[src/rtl/toggle_cond_pkg.sv]
// Shared types and defaults for the push-button conditioner that feeds the T flip-flop.
// Holds the qualification FSM encoding and the default timing constants.
package toggle_cond_pkg;

   typedef enum logic [1:0] {
      IDLE_LOW  = 2'd0,
      WAIT_HIGH = 2'd1,
      IDLE_HIGH = 2'd2,
      WAIT_LOW  = 2'd3
   } tcond_state_e;

   localparam int DEF_SYNC_STAGES   = 2;
   localparam int DEF_STABLE_CYCLES = 50000;

   // True while a candidate level change is still being qualified.
   function automatic logic is_wait(tcond_state_e st);
      return (st == WAIT_HIGH) || (st == WAIT_LOW);
   endfunction

endpackage

[src/rtl/sync_chain.sv]
// Multi-flop synchroniser for an asynchronous level input; the last stage is the only safe tap.
// Reused for any other asynchronous panel inputs.
module sync_chain #(
   parameter int STAGES = 2
) (
   input  logic clk_i,
   input  logic rst_i,
   input  logic async_i,
   output logic sync_o
);

   logic [STAGES-1:0] sync_q;

   always_ff @(posedge clk_i or posedge rst_i) begin
      if (rst_i) begin
         sync_q <= '0;
      end else begin
         sync_q <= {sync_q[STAGES-2:0], async_i};
      end
   end

   assign sync_o = sync_q[STAGES-1];

endmodule

[src/rtl/toggle_button_conditioner.sv]
// Synchronises and debounces a raw push button, emitting one toggle pulse per accepted press
// and one release pulse per accepted release, plus the debounced level.
module toggle_button_conditioner
   import toggle_cond_pkg::*;
#(
   parameter int SYNC_STAGES   = DEF_SYNC_STAGES,
   parameter int STABLE_CYCLES = DEF_STABLE_CYCLES,
   parameter int CNT_WIDTH     = 16
) (
   input  logic input_clock,
   input  logic input_reset,
   input  logic input_button,
   output logic output_toggle,
   output logic output_release,
   output logic output_level,
   output logic output_busy
);

   if (SYNC_STAGES < 2) begin : g_bad_sync
      $error("toggle_button_conditioner: SYNC_STAGES must be 2 or more");
   end
   if (STABLE_CYCLES < 1) begin : g_bad_stable
      $error("toggle_button_conditioner: STABLE_CYCLES must be 1 or more");
   end
   if (CNT_WIDTH < 1 || CNT_WIDTH < $clog2(STABLE_CYCLES)) begin : g_bad_cnt
      $error("toggle_button_conditioner: CNT_WIDTH cannot reach STABLE_CYCLES-1");
   end

   localparam logic [CNT_WIDTH-1:0] CNT_LAST = CNT_WIDTH'(STABLE_CYCLES - 1);

   logic                 btn_sync;
   tcond_state_e         state_q, state_d;
   logic [CNT_WIDTH-1:0] cnt_q, cnt_d;
   logic                 level_q, level_d;
   logic                 toggle_q, toggle_d;
   logic                 release_q, release_d;

   sync_chain #(
      .STAGES(SYNC_STAGES)
   ) u_sync (
      .clk_i  (input_clock),
      .rst_i  (input_reset),
      .async_i(input_button),
      .sync_o (btn_sync)
   );

   always_ff @(posedge input_clock or posedge input_reset) begin
      if (input_reset) begin
         state_q   <= IDLE_LOW;
         cnt_q     <= '0;
         level_q   <= 1'b0;
         toggle_q  <= 1'b0;
         release_q <= 1'b0;
      end else begin
         state_q   <= state_d;
         cnt_q     <= cnt_d;
         level_q   <= level_d;
         toggle_q  <= toggle_d;
         release_q <= release_d;
      end
   end

   // The counter saturates at CNT_LAST by construction: reaching it always leaves the WAIT state.
   always_comb begin
      state_d   = state_q;
      cnt_d     = cnt_q;
      level_d   = level_q;
      toggle_d  = 1'b0;
      release_d = 1'b0;
      case (state_q)
         IDLE_LOW: begin
            if (btn_sync) begin
               state_d = WAIT_HIGH;
               cnt_d   = '0;
            end
         end
         WAIT_HIGH: begin
            if (!btn_sync) begin
               state_d = IDLE_LOW;
            end else if (cnt_q == CNT_LAST) begin
               state_d  = IDLE_HIGH;
               level_d  = 1'b1;
               toggle_d = 1'b1;
            end else begin
               cnt_d = cnt_q + CNT_WIDTH'(1);
            end
         end
         IDLE_HIGH: begin
            if (!btn_sync) begin
               state_d = WAIT_LOW;
               cnt_d   = '0;
            end
         end
         WAIT_LOW: begin
            if (btn_sync) begin
               state_d = IDLE_HIGH;
            end else if (cnt_q == CNT_LAST) begin
               state_d   = IDLE_LOW;
               level_d   = 1'b0;
               release_d = 1'b1;
            end else begin
               cnt_d = cnt_q + CNT_WIDTH'(1);
            end
         end
         default: begin
            state_d = IDLE_LOW;
            cnt_d   = '0;
         end
      endcase
   end

   assign output_toggle  = toggle_q;
   assign output_release = release_q;
   assign output_level   = level_q;
   assign output_busy    = is_wait(state_q);

endmodule

[config.mk]
export PLATFORM = asap7
export DESIGN_NAME = toggle_button_conditioner
export DESIGN_NICKNAME = d
export VERILOG_FILES = /design/src/rtl/toggle_cond_pkg.sv /design/src/rtl/sync_chain.sv /design/src/rtl/toggle_button_conditioner.sv
export SDC_FILE = /design/constraint.sdc
export NUM_CORES = 1
export LEC_CHECK = 0
export BUFFER_PORTS_ARGS = -buffer_cell BUFx2_ASAP7_75t_R
export CORE_UTILIZATION = 55
export CORNER = BC
export DETAILED_ROUTE_END_ITERATION = 12
export HOLD_SLACK_MARGIN = 10.0
export PLACE_DENSITY = 0.76
export SLEW_MARGIN = 10
export SYNTH_ARGS = -nofsm -noshare
export SYNTH_HDL_FRONTEND = slang
export SYNTH_HIERARCHICAL = 1
export SYNTH_MINIMUM_KEEP_SIZE = 0
export SYNTH_SLANG_ARGS = --single-unit
[constraint.sdc]
# times in ps, capacitances in fF
create_clock -name input_clock -period 270 [get_ports input_clock]
set_input_delay 13.5 -clock input_clock [delete_from_list [all_inputs] [get_ports input_clock]]
set_output_delay 13.5 -clock input_clock [all_outputs]
set_load 1 [all_outputs]
[asap7_excerpts/config.mk]
# Excerpt of asap7/config.mk
# The design's config.mk overrides what is set with ?=.
export DONT_USE_CELLS          = *x1p*_ASAP7* *xp*_ASAP7*
export DONT_USE_CELLS          += SDF* ICG*
export PLACE_DENSITY ?= 0.60
export MIN_ROUTING_LAYER       ?= M2
export MIN_CLK_ROUTING_LAYER   ?= M4
export MAX_ROUTING_LAYER       ?= M7
[asap7_excerpts/tech.lef]
# Excerpt of asap7/lef/asap7_tech_1x_201209.lef
LAYER M1
  TYPE ROUTING ;
  DIRECTION VERTICAL ;
  PITCH 0.036 ;
  WIDTH 0.018 ;
END M1
LAYER M2
  TYPE ROUTING ;
  DIRECTION HORIZONTAL ;
  WIDTH 0.018 ;
  PITCH 0.045 0.036 ;
END M2
LAYER M3
  TYPE ROUTING ;
  DIRECTION VERTICAL ;
  PITCH 0.036 ;
  WIDTH 0.018 ;
END M3
LAYER M4
  TYPE ROUTING ;
  DIRECTION HORIZONTAL ;
  PITCH 0.048 ;
  WIDTH 0.024 ;
END M4
LAYER M5
  TYPE ROUTING ;
  DIRECTION VERTICAL ;
  PITCH 0.048 ;
  WIDTH 0.024 ;
END M5
LAYER M6
  TYPE ROUTING ;
  DIRECTION HORIZONTAL ;
  PITCH 0.064 ;
  WIDTH 0.032 ;
END M6
LAYER M7
  TYPE ROUTING ;
  DIRECTION VERTICAL ;
  PITCH 0.064 ;
  WIDTH 0.032 ;
  TYPE ROUTING ;
  DIRECTION VERTICAL ;
END M7
# Excerpt of asap7/lef/asap7sc7p5t_28_R_1x_220121a.lef
SITE asap7sc7p5t
  CLASS CORE ;
  SIZE 0.054 BY 0.270 ;
END asap7sc7p5t
[asap7_excerpts/setRC.tcl]
# Excerpt of asap7/setRC.tcl
# Resistance in kohm and capacitance in fF, per um of wire. Final timing uses extracted values instead.
set_layer_rc -layer M2 -resistance 4.62311E-02 -capacitance 1.84542E-01
set_layer_rc -layer M3 -resistance 3.63251E-02 -capacitance 1.53955E-01
set_layer_rc -layer M4 -resistance 2.03083E-02 -capacitance 1.89434E-01
set_layer_rc -layer M5 -resistance 1.93005E-02 -capacitance 1.71593E-01
set_layer_rc -layer M6 -resistance 1.18619E-02 -capacitance 1.76146E-01
set_layer_rc -layer M7 -resistance 1.25311E-02 -capacitance 1.47030E-01
set_wire_rc -signal -resistance 3.23151E-02 -capacitance 1.73323E-01
set_wire_rc -clock -resistance 5.13971E-02 -capacitance 1.44549E-01
[asap7_excerpts/cells.lib]
/* Parts of the Liberty data used for synthesis and timing (excerpt, values as in the source). It
   holds, for a selection of cell families, the type with the most total area after synthesis of run
   1. Some cells of the worst setup path after synthesis of run 1 are included. Some of that path's
   arcs have their delay table, in full. All files have the units and conditions of the first.
   Everything else is left out. */
/* asap7/lib/NLDM/asap7sc7p5t_AO_RVT_FF_nldm_211120.lib.gz */
library (asap7sc7p5t_AO_RVT_FF_nldm_211120) {
  delay_model : table_lookup;
  capacitive_load_unit (1,ff);
  leakage_power_unit : "1pW";
  time_unit : "1ps";
  voltage_unit : "1V";
  nom_temperature : 0;
  nom_voltage : 0.77;
  operating_conditions (PVT_0P77V_0C) {
    process : 1;
    temperature : 0;
    voltage : 0.77;
  }
  cell (AO21x1_ASAP7_75t_R) {
    area : 0.08748;
    leakage_power () {
      value : 82.0151;
    }
    pin (Y) {
      direction : output;
      function : "(A1 * A2) + (B)";
    }
    pin (A1) {
      direction : input;
      capacitance : 0.620008;
    }
    pin (A2) {
      direction : input;
      capacitance : 0.634173;
    }
    pin (B) {
      direction : input;
      capacitance : 0.634463;
    }
  }
}
/* asap7/lib/NLDM/asap7sc7p5t_INVBUF_RVT_FF_nldm_220122.lib.gz */
library (asap7sc7p5t_INVBUF_RVT_FF_nldm_211120) {
  lu_table_template (delay_template_7x7_x1) {
    variable_1 : input_net_transition;
    variable_2 : total_output_net_capacitance;
  }
  cell (INVx1_ASAP7_75t_R) {
    area : 0.04374;
    leakage_power () {
      value : 32.6162;
    }
    pin (Y) {
      direction : output;
      function : "!A";
    }
    pin (A) {
      direction : input;
      capacitance : 0.683716;
    }
  }
  cell (INVx2_ASAP7_75t_R) {
    area : 0.05832;
    pin (Y) {
      direction : output;
      function : "!A";
      timing () {
        related_pin : "A";
        timing_sense : negative_unate;
        timing_type : combinational;
        cell_rise (delay_template_7x7_x1) {
          index_1 ("5, 10, 20, 40, 80, 160, 320");
          index_2 ("1.44, 2.88, 5.76, 11.52, 23.04, 46.08, 92.16");
          values ( \
            "4.89116, 6.83512, 10.7036, 18.2808, 33.4802, 63.7118, 124.294", \
            "6.27745, 8.52927, 12.3304, 19.9639, 35.1223, 65.3697, 125.889", \
            "8.25895, 11.2629, 15.8389, 23.4689, 38.5453, 68.7406, 129.233", \
            "10.978, 14.9511, 21.1601, 30.3434, 45.7047, 75.9444, 136.188", \
            "14.7425, 20.1642, 28.4331, 40.8575, 59.4439, 89.9515, 150.031", \
            "20.3441, 27.3995, 38.5863, 55.3843, 80.322, 117.479, 178.268", \
            "28.7247, 38.2065, 52.6754, 75.2637, 109.333, 159.068, 234.122" \
          );
        }
      }
    }
    pin (A) {
      direction : input;
      capacitance : 1.32045;
    }
  }
}
/* asap7/lib/NLDM/asap7sc7p5t_SIMPLE_RVT_FF_nldm_211120.lib.gz */
library (asap7sc7p5t_SIMPLE_RVT_FF_nldm_250407) {
  lu_table_template (delay_template_7x7) {
    variable_1 : input_net_transition;
    variable_2 : total_output_net_capacitance;
  }
  cell (OR4x1_ASAP7_75t_R) {
    area : 0.10206;
    cell_leakage_power : 68.2901;
    leakage_power () {
      value : 68.2901;
    }
    pin (Y) {
      direction : output;
      function : "(A) + (B) + (C) + (D)";
      timing () {
        related_pin : "C";
        timing_sense : positive_unate;
        timing_type : combinational;
        cell_fall (delay_template_7x7) {
          index_1 ("5, 10, 20, 40, 80, 160, 320");
          index_2 ("0.72, 1.44, 2.88, 5.76, 11.52, 23.04, 46.08");
          values ( \
            "25.011, 27.8934, 32.5978, 40.5182, 54.6336, 81.568, 134.871", \
            "25.9044, 28.7735, 33.4832, 41.4054, 55.5268, 82.4623, 135.765", \
            "27.6714, 30.5369, 35.2469, 43.1719, 57.2928, 84.2386, 137.544", \
            "30.6466, 33.6204, 38.3894, 46.3987, 60.5524, 87.5018, 140.802", \
            "35.292, 38.3431, 43.2666, 51.441, 65.8672, 92.9728, 146.29", \
            "43.4682, 46.7068, 51.8352, 60.2463, 74.8031, 102.075, 155.58", \
            "58.0273, 61.5575, 67.1063, 75.9418, 90.8791, 118.162, 171.656" \
          );
        }
      }
    }
    pin (A) {
      direction : input;
      capacitance : 0.65693;
    }
    pin (B) {
      direction : input;
      capacitance : 0.613645;
    }
    pin (C) {
      direction : input;
      capacitance : 0.612334;
    }
    pin (D) {
      direction : input;
      capacitance : 0.630443;
    }
  }
}
/* asap7/lib/NLDM/asap7sc7p5t_SEQ_RVT_FF_nldm_220123.lib */
library (asap7sc7p5t_SEQ_RVT_FF_nldm_220123) {
  cell (DFFASRHQNx1_ASAP7_75t_R) {
    area : 0.37908;
    leakage_power () {
      value : 190.671;
    }
    pin (QN) {
      direction : output;
      function : "IQN";
    }
    pin (CLK) {
      direction : input;
      capacitance : 0.503152;
    }
    pin (D) {
      direction : input;
      capacitance : 0.623429;
    }
    pin (RESETN) {
      direction : input;
      capacitance : 0.802909;
    }
    pin (SETN) {
      direction : input;
      capacitance : 1.16446;
    }
    ff (IQN,IQNN) {
      clear : "!SETN";
      clocked_on : "CLK";
      next_state : "!D";
      preset : "!RESETN";
    }
  }
}
# Cells and area after synthesis of run 1, for the excerpt's cell types
# synth_cell_usage
cell_type,count,total_area_um2
DFFASRHQNx1,23,8.719
AO21x1,13,1.137
OR4x1,11,1.123
INVx1,22,0.962
INVx2,2,0.117
types not in the excerpt (25),75,7.407
total,146,19.464

# Cell delays on the worst setup path before layout of run 1
# OpenSTA, ideal clock, no wires.
# synth_path_start
path_kind,register to register
launch_clk_at_ps,0.0
# synth_path_arcs
cell_type,pins,edges,input_transition_ps,output_load_fF,arc_delay_ps
DFFASRHQNx1,CLK to QN,rise to fall,0.0,4.23,49.7
OR4x1,C to Y,fall to fall,33.2,1.21,31.7
OR5x1,D to Y,fall to fall,12.9,3.54,42.7
OAI21x1,A1 to Y,fall to rise,25.7,2.01,16.9
INVx2,A to Y,rise to fall,21.4,3.06,10.3
BUFx6f,A to Y,fall to fall,12.5,7.50,16.6
OA211x2,A2 to Y,fall to fall,9.9,1.32,23.3
INVx2,A to Y,fall to rise,11.0,0.62,5.1
# synth_capture
t_arrival_ps,196.3
required_ps,255.5
path_slack_ps,59.2

==> impl_metrics.json, run 1 <==
{
  "grt_overflow": 0,
  "synthDistinctLibCells": 30,
  "cts_max_level": 1,
  "fin_crit_sh": 0.8259,
  "grt_pass1_vias": 1358,
  "grt_max_degree": 22,
  "synth_ff_type": "DFFASRHQNx1",
  "vias_per_cell": 6.326,
  "syn_area_um2": 19.46,
  "p_leak_uw": 0.009883,
  "period_needed_ps": 223.0,
  "tritoncts": "done",
  "drt-initial-drc-count": 47,
  "die_area_um2": 63.17,
  "status": "completed",
  "max_freq_mhz": 4484,
  "hold_class": "in2async",
  "vias": 1417,
  "tightest_slew_ps": 129.4,
  "initial_core_util": 0.5832,
  "clk_pin_slew_ps": 27,
  "clock_skew_ps": 2.823,
  "r2r_start": "cnt_q[0]",
  "clk_path_buf_depth": 2,
  "yosysWarnings": 33,
  "cp.required_ps": 296,
  "rows": 21,
  "maxCapViolCount": 0,
  "wl_per_cell_um": 1.487,
  "crit_arrival_ps": 249,
  "hpwl_um": 243.2,
  "final_cell_mix": "DFFASRHQNx1 (23), TIEHIx1 (23), INVx1 (22)",
  "globalplace.congestion": 0.4855,
  "crit_start": "cnt_q[0]",
  "grt_pass1_wl_um": 582,
  "critical_path_class": "reg2reg",
  "cp_max_fo": 13,
  "cts_buffers": 3,
  "finalSetupViolCount": 0,
  "yosys_register_bits": 23,
  "fin_hold_ws_ps": 20.08,
  "root_buffer": "BUFx2",
  "path_cells": "OR4x1 > OR5x1 > OAI21x1 > INVx2 > OA211x2 > INVx2",
  "antenna-diode-count": 0,
  "final-hold-violation-count": 0,
  "cts_resized": 0,
  "drcViolationCount": 0,
  "syn_inst": 146,
  "die_x_um": 7.948,
  "die_h_um": 7.948,
  "cts.sinks": 23,
  "cts_setup_buffers": 0,
  "max_slew_margin": 0.5957,
  "fin_tns_setup_ps": 0,
  "p_per_area_mw_per_mm2": 7690,
  "insertion_delay_ps": 35,
  "io_buffers": 6,
  "syn_avg_cell_area_um2": 0.1333,
  "ios": 7,
  "fp.coreArea_um2": 33.37,
  "critPathMaxStageDelay_ps": 58,
  "drive_above_1_share": 0.2418,
  "final_nets": 186,
  "cp_slowest_cell": "DFFASRHQNx1",
  "async_flop_share": 1.000,
  "synth_seq_area_share": 0.4479,
  "grt_usage": 0.07317,
  "path_delay_family": "simple AND/OR/NAND/NOR gates",
  "cp-end-kind": "flop",
  "path_buf_inv": 2,
  "drv_slew": 0,
  "vdd_drop_max_mv": 5.461,
  "cp-start-kind": "flop",
  "crit_top_cell": "INVx2",
  "first_pass_iters": 3,
  "ant_nets": 0,
  "syn_to_final_growth_pct": 16.41,
  "rsz0062_at_grt": "false",
  "wl_um": 333
}
worst reg2reg max path: stages, from the launching register on:
cell,delay (ps)
DFFASRHQNx1,58
OR4x1,33
OR5x1,44
OAI21x1,18
INVx2,20
OA211x2,34
INVx2,6
final timing paths:
check	slack [ps]	cells past startpoint	end
max	47	6	cnt_q[1]
min	20	6	u_sync/sync_q[0]
max reg2reg	47	6	cnt_q[1]
min reg2reg	35	1	u_sync/sync_q[1]
max in group asynchronous	217	4	cnt_q[3]
min in group input_clock	22	5	u_sync/sync_q[0]
cell usage after synthesis, types with 2 or more instances:
cell	count	area share
OR3x1	12	0.054
NAND2x1	5	0.022
INVx1	22	0.049
INVx2	2	0.0060
OAI21x1	7	0.042
AOI21x1	3	0.018
TIEHIx1	2	0.0045
OR4x1	11	0.058
NOR2x1	5	0.022
OR5x1	3	0.018
OA21x2	5	0.026
DFFASRHQNx1	23	0.45
BUFx2	4	0.015
BUFx3	2	0.0090
AO21x1	13	0.058
AND2x2	3	0.013
INVx3	3	0.011
AND4x1	5	0.026
OR2x2	5	0.022
power by group:
part | internal (uW) | switching [uW] | total [uW] | leakage, uW
clock | 19.9 | 37.7 | 57.6 | 0.000174
combinational | 12.5 | 18.7 | 31.2 | 0.00734
sequential | 80.3 | 5.13 | 85.4 | 0.00237
total | 113 | 61.6 | 174 | 0.00988
per-stage QoR:
| step | instance area (um2) | instances | setup slack [ps] | utilization | power (uW) |
|---|---|---|---|---|---|
| after CTS | 22.66 | 224 | 49.86 | 0.6789 | 175.1 |
| after floorplan | 20.38 | 167 | 59.17 | - | 112.6 |
| after global routing | 22.66 | 224 | 42.15 | 0.6789 | 180.7 |
| final | 22.66 | 224 | 47.00 | 0.6789 | 174.2 |
| after global placement | 21.78 | 212 | 55.57 | 0.6527 | 115.5 |
| after detailed placement | 21.78 | 212 | 52.67 | 0.6527 | 116.2 |
sequential cells by signal, indices dropped and copies added (netlist names):
name	count
output_release	1
output_level	1
state_q	2
output_toggle	1
u_sync/sync_q	2
cnt_q	16
routing by layer:
metal | vias to the layer above | track usage | wire length, um
M7 | - | 0 | 0
M6 | 0 | 0 | 0
M5 | 0 | 0.01841 | 5
M4 | 8 | 0.01571 | 29
M3 | 80 | 0.1581 | 180
M2 | 783 | 0.1634 | 117
M1 | 546 | - | -
logic make-up after synthesis:
logic type                after synthesis  synth area share
AOI/OAI and AO/OA                      33            0.1775
xor gates and xnor gates                2           0.01648
buffers and inverters                  34           0.09813
DFF                                    23            0.4479
other                                   2          0.004494
and+or+nand+nor                        52            0.2554
what timing repair did:
| action | CTS | global route |
|---|---|---|
| hold endpoints to repair | 5 | 0 |
| setup endpoints to repair | 0 | 0 |
| hold buffers | 8 | 0 |
area by class of cell:
class / instances / area (um2)
Timing Repair Buffer: 18 / 1.371
Clock buffer: 4 / 0.2916
Sequential cell: 23 / 8.719
Fill cell: 183 / 10.72
Multi-Input combinational cell: 87 / 8.748
Inverter: 27 / 1.298
Tap cell: 42 / 1.225
Tie cell: 23 / 1.006
No activity file was read; power rests on OpenSTA's default activity.
==> inputs of run 2 (changes only) <==
- CORE_UTILIZATION: 55 -> 54
- PLACE_DENSITY: 0.76 -> 0.77
- clock period: 270 -> 200 ps (I/O delays scaled with it)
==> run 2 against run 1 <==
Effect of this change: fmax increased by 13%; die area is 1.4% higher; register-to-register slack got worse by 45 ps; count of clock-buffer cells in the layout is 1 lower; global-route usage decreased by 0.51 points; sequential cell count unchanged; worst setup slack got worse by 45 ps.
==> impl_metrics.json, run 2 (synthesis results as in run 1) <==
{
  "drive_above_1_share": 0.3100,
  "syn_to_final_growth_pct": 25.25,
  "internal_power_uw": 154.2,
  "die_h_um": 8.003,
  "tritoncts": "done",
  "grt_usage": 0.06807,
  "first_pass_iters": 2,
  "r2r_setup_slack_ps": 2,
  "hpwl_um": 250.7,
  "fin_util": 0.7238,
  "r2r_start": "cnt_q[1]",
  "p_sw_uw": 90.18,
  "cp_max_fo": 13,
  "clk_path_buf_depth": 2,
  "status": "completed",
  "ant_nets": 0,
  "p_seq_frac": 0.456,
  "clock_skew_ps": 3.134,
  "cp-start-kind": "flop",
  "grt_overflow": 0,
  "die_area_um2": 64.05,
  "critical_path_class": "reg2reg",
  "tightest_slew_ps": 129.4,
  "fin_crit_sh": 0.9911,
  "finalSetupViolCount": 0,
  "die_x_um": 8.003,
  "instances_no_fill": 242,
  "wl_per_cell_um": 1.426,
  "drv_slew": 0,
  "worstReg2RegEnd": "cnt_q[1]",
  "root_buffer": "BUFx2",
  "ios": 7,
  "dp.cells": 227,
  "p_clk_frac": 0.330,
  "cp-end-kind": "flop",
  "largestRegisters": "cnt_q (16), state_q (2), u_sync/sync_q (2)",
  "insertion_delay_ps": 37,
  "io_buffers": 6,
  "max_slew_margin": 0.5956,
  "largest_register": "cnt_q",
  "switching_share": 0.3690,
  "final-hold-violation-count": 0,
  "grt_pass1_wl_um": 584,
  "vdd_drop_max_mv": 3.385,
  "final_nets": 204,
  "clk_pin_slew_ps": 30,
  "combPwrFrac": 0.214,
  "fp.coreArea_um2": 33.68,
  "globalplace.congestion": 0.4925,
  "cts_max_level": 1,
  "drcViolationCount": 0,
  "initial_core_util": 0.5779,
  "cts.sinks": 23,
  "rows": 21,
  "vias_per_cell": 6.161,
  "drt-initial-drc-count": 25,
  "crit_arrival_ps": 226,
  "largest_register_ffs": 16,
  "fin_tns_setup_ps": 0,
  "maxCapViolCount": 0,
  "cp.required_ps": 227,
  "regArea_um2": 8.719,
  "grt_max_degree": 22,
  "rsz0062_at_grt": "true",
  "multi_input_area_um2": 8.748,
  "p_leak_uw": 0.01279,
  "final_cell_mix": "DFFASRHQNx1 (23), TIEHIx1 (23), INVx1 (22)",
  "reg2reg_depth": 6,
  "period_needed_ps": 198.2,
  "grt_pass1_vias": 1356,
  "hold_class": "in2async",
  "wl_um": 345,
  "fill_cells": 158,
  "p_per_area_mw_per_mm2": 10020,
  "antenna-diode-count": 0,
  "vias": 1491,
  "cts_buffers": 3,
  "max_freq_mhz": 5045
}
-- run 2: cell types whose count changed in the layout (fill, tap and decap cells not counted) --
cell / before / now
BUFx3: 4 / 20
INVx4: 0 / 1
BUFx6f: 0 / 2
INVx2: 2 / 1
INVx3: 3 / 4
BUFx2: 18 / 17
-- run 2: power by group through the flow --
stage	logic [uW]	clock network [uW]	registers, uW
global placement	47.4	0	115
floorplan	33.9	0	118
finish	52.3	80.6	111
detailed placement	48.1	0	115
CTS	51.7	81.1	111
global route	54.8	85.5	112
-- run 2: worst max-delay path by stage --
stage | from | endpoint | slack (ps) | cells after the start
after global placement | cnt_q[1] | cnt_q[1] | 4 | 6
after floorplan | cnt_q[1] | cnt_q[1] | -9 | 7
after global routing | cnt_q[1] | cnt_q[1] | -2 | 6
final | cnt_q[1] | cnt_q[1] | 2 | 6
after CTS | cnt_q[0] | cnt_q[15] | 1 | 6
after detailed placement | cnt_q[1] | cnt_q[1] | 2 | 6
-- run 2: metal layers --
layer  global-route usage  vias to the layer above  wire length (um)
M6                      0                        0                 0
M2                 0.1585                      783               126
M7                      0                        -                 0
M3                 0.1413                      114               175
M4                0.01383                       12                37
M1                      -                      582                 -
M5                0.01777                        0                 7
-- run 2: worst max-delay path: stages, from the launching register on --
cell         delay, ps
DFFASRHQNx1         48
OR4x1               33
OR5x1               38
OAI21x1             18
INVx3               17
OA211x2             28
INVx2                5
-- run 2: layout make-up --
cell class | count | share of cell area
inverter | 27 | 0.05383
timing repair buffer | 36 | 0.1256
clock inverter | 1 | 0.003589
tie | 23 | 0.04127
tap | 42 | 0.05024
multi-input combinational | 87 | 0.3589
clock buffer | 3 | 0.008971
sequential | 23 | 0.3577
-- run 2: per-stage QoR --
| stage | total power, uW | setup WS [ps] | hold WS (ps) | instance area, um2 |
|---|---|---|---|---|
| after floorplan | 152.0 | -9.146 | -4.325 | 20.38 |
| after global placement | 162.0 | 3.524 | 10.12 | 23.21 |
| after detailed placement | 163.0 | 1.891 | 10.34 | 23.21 |
| after CTS | 244.2 | 1.185 | 14.28 | 24.38 |
| after global routing | 252.0 | -2.187 | 15.10 | 24.38 |
| final | 244.4 | 1.789 | 16.29 | 24.38 |
-- run 2: timing repair --
action	4_1_cts	5_1_grt
hold buffers	8	0
pin swaps	2	2
setup buffers	3	0
setup endpoints to repair	2	3
gates resized for setup	1	0
endpoints found under the hold margin	24	0
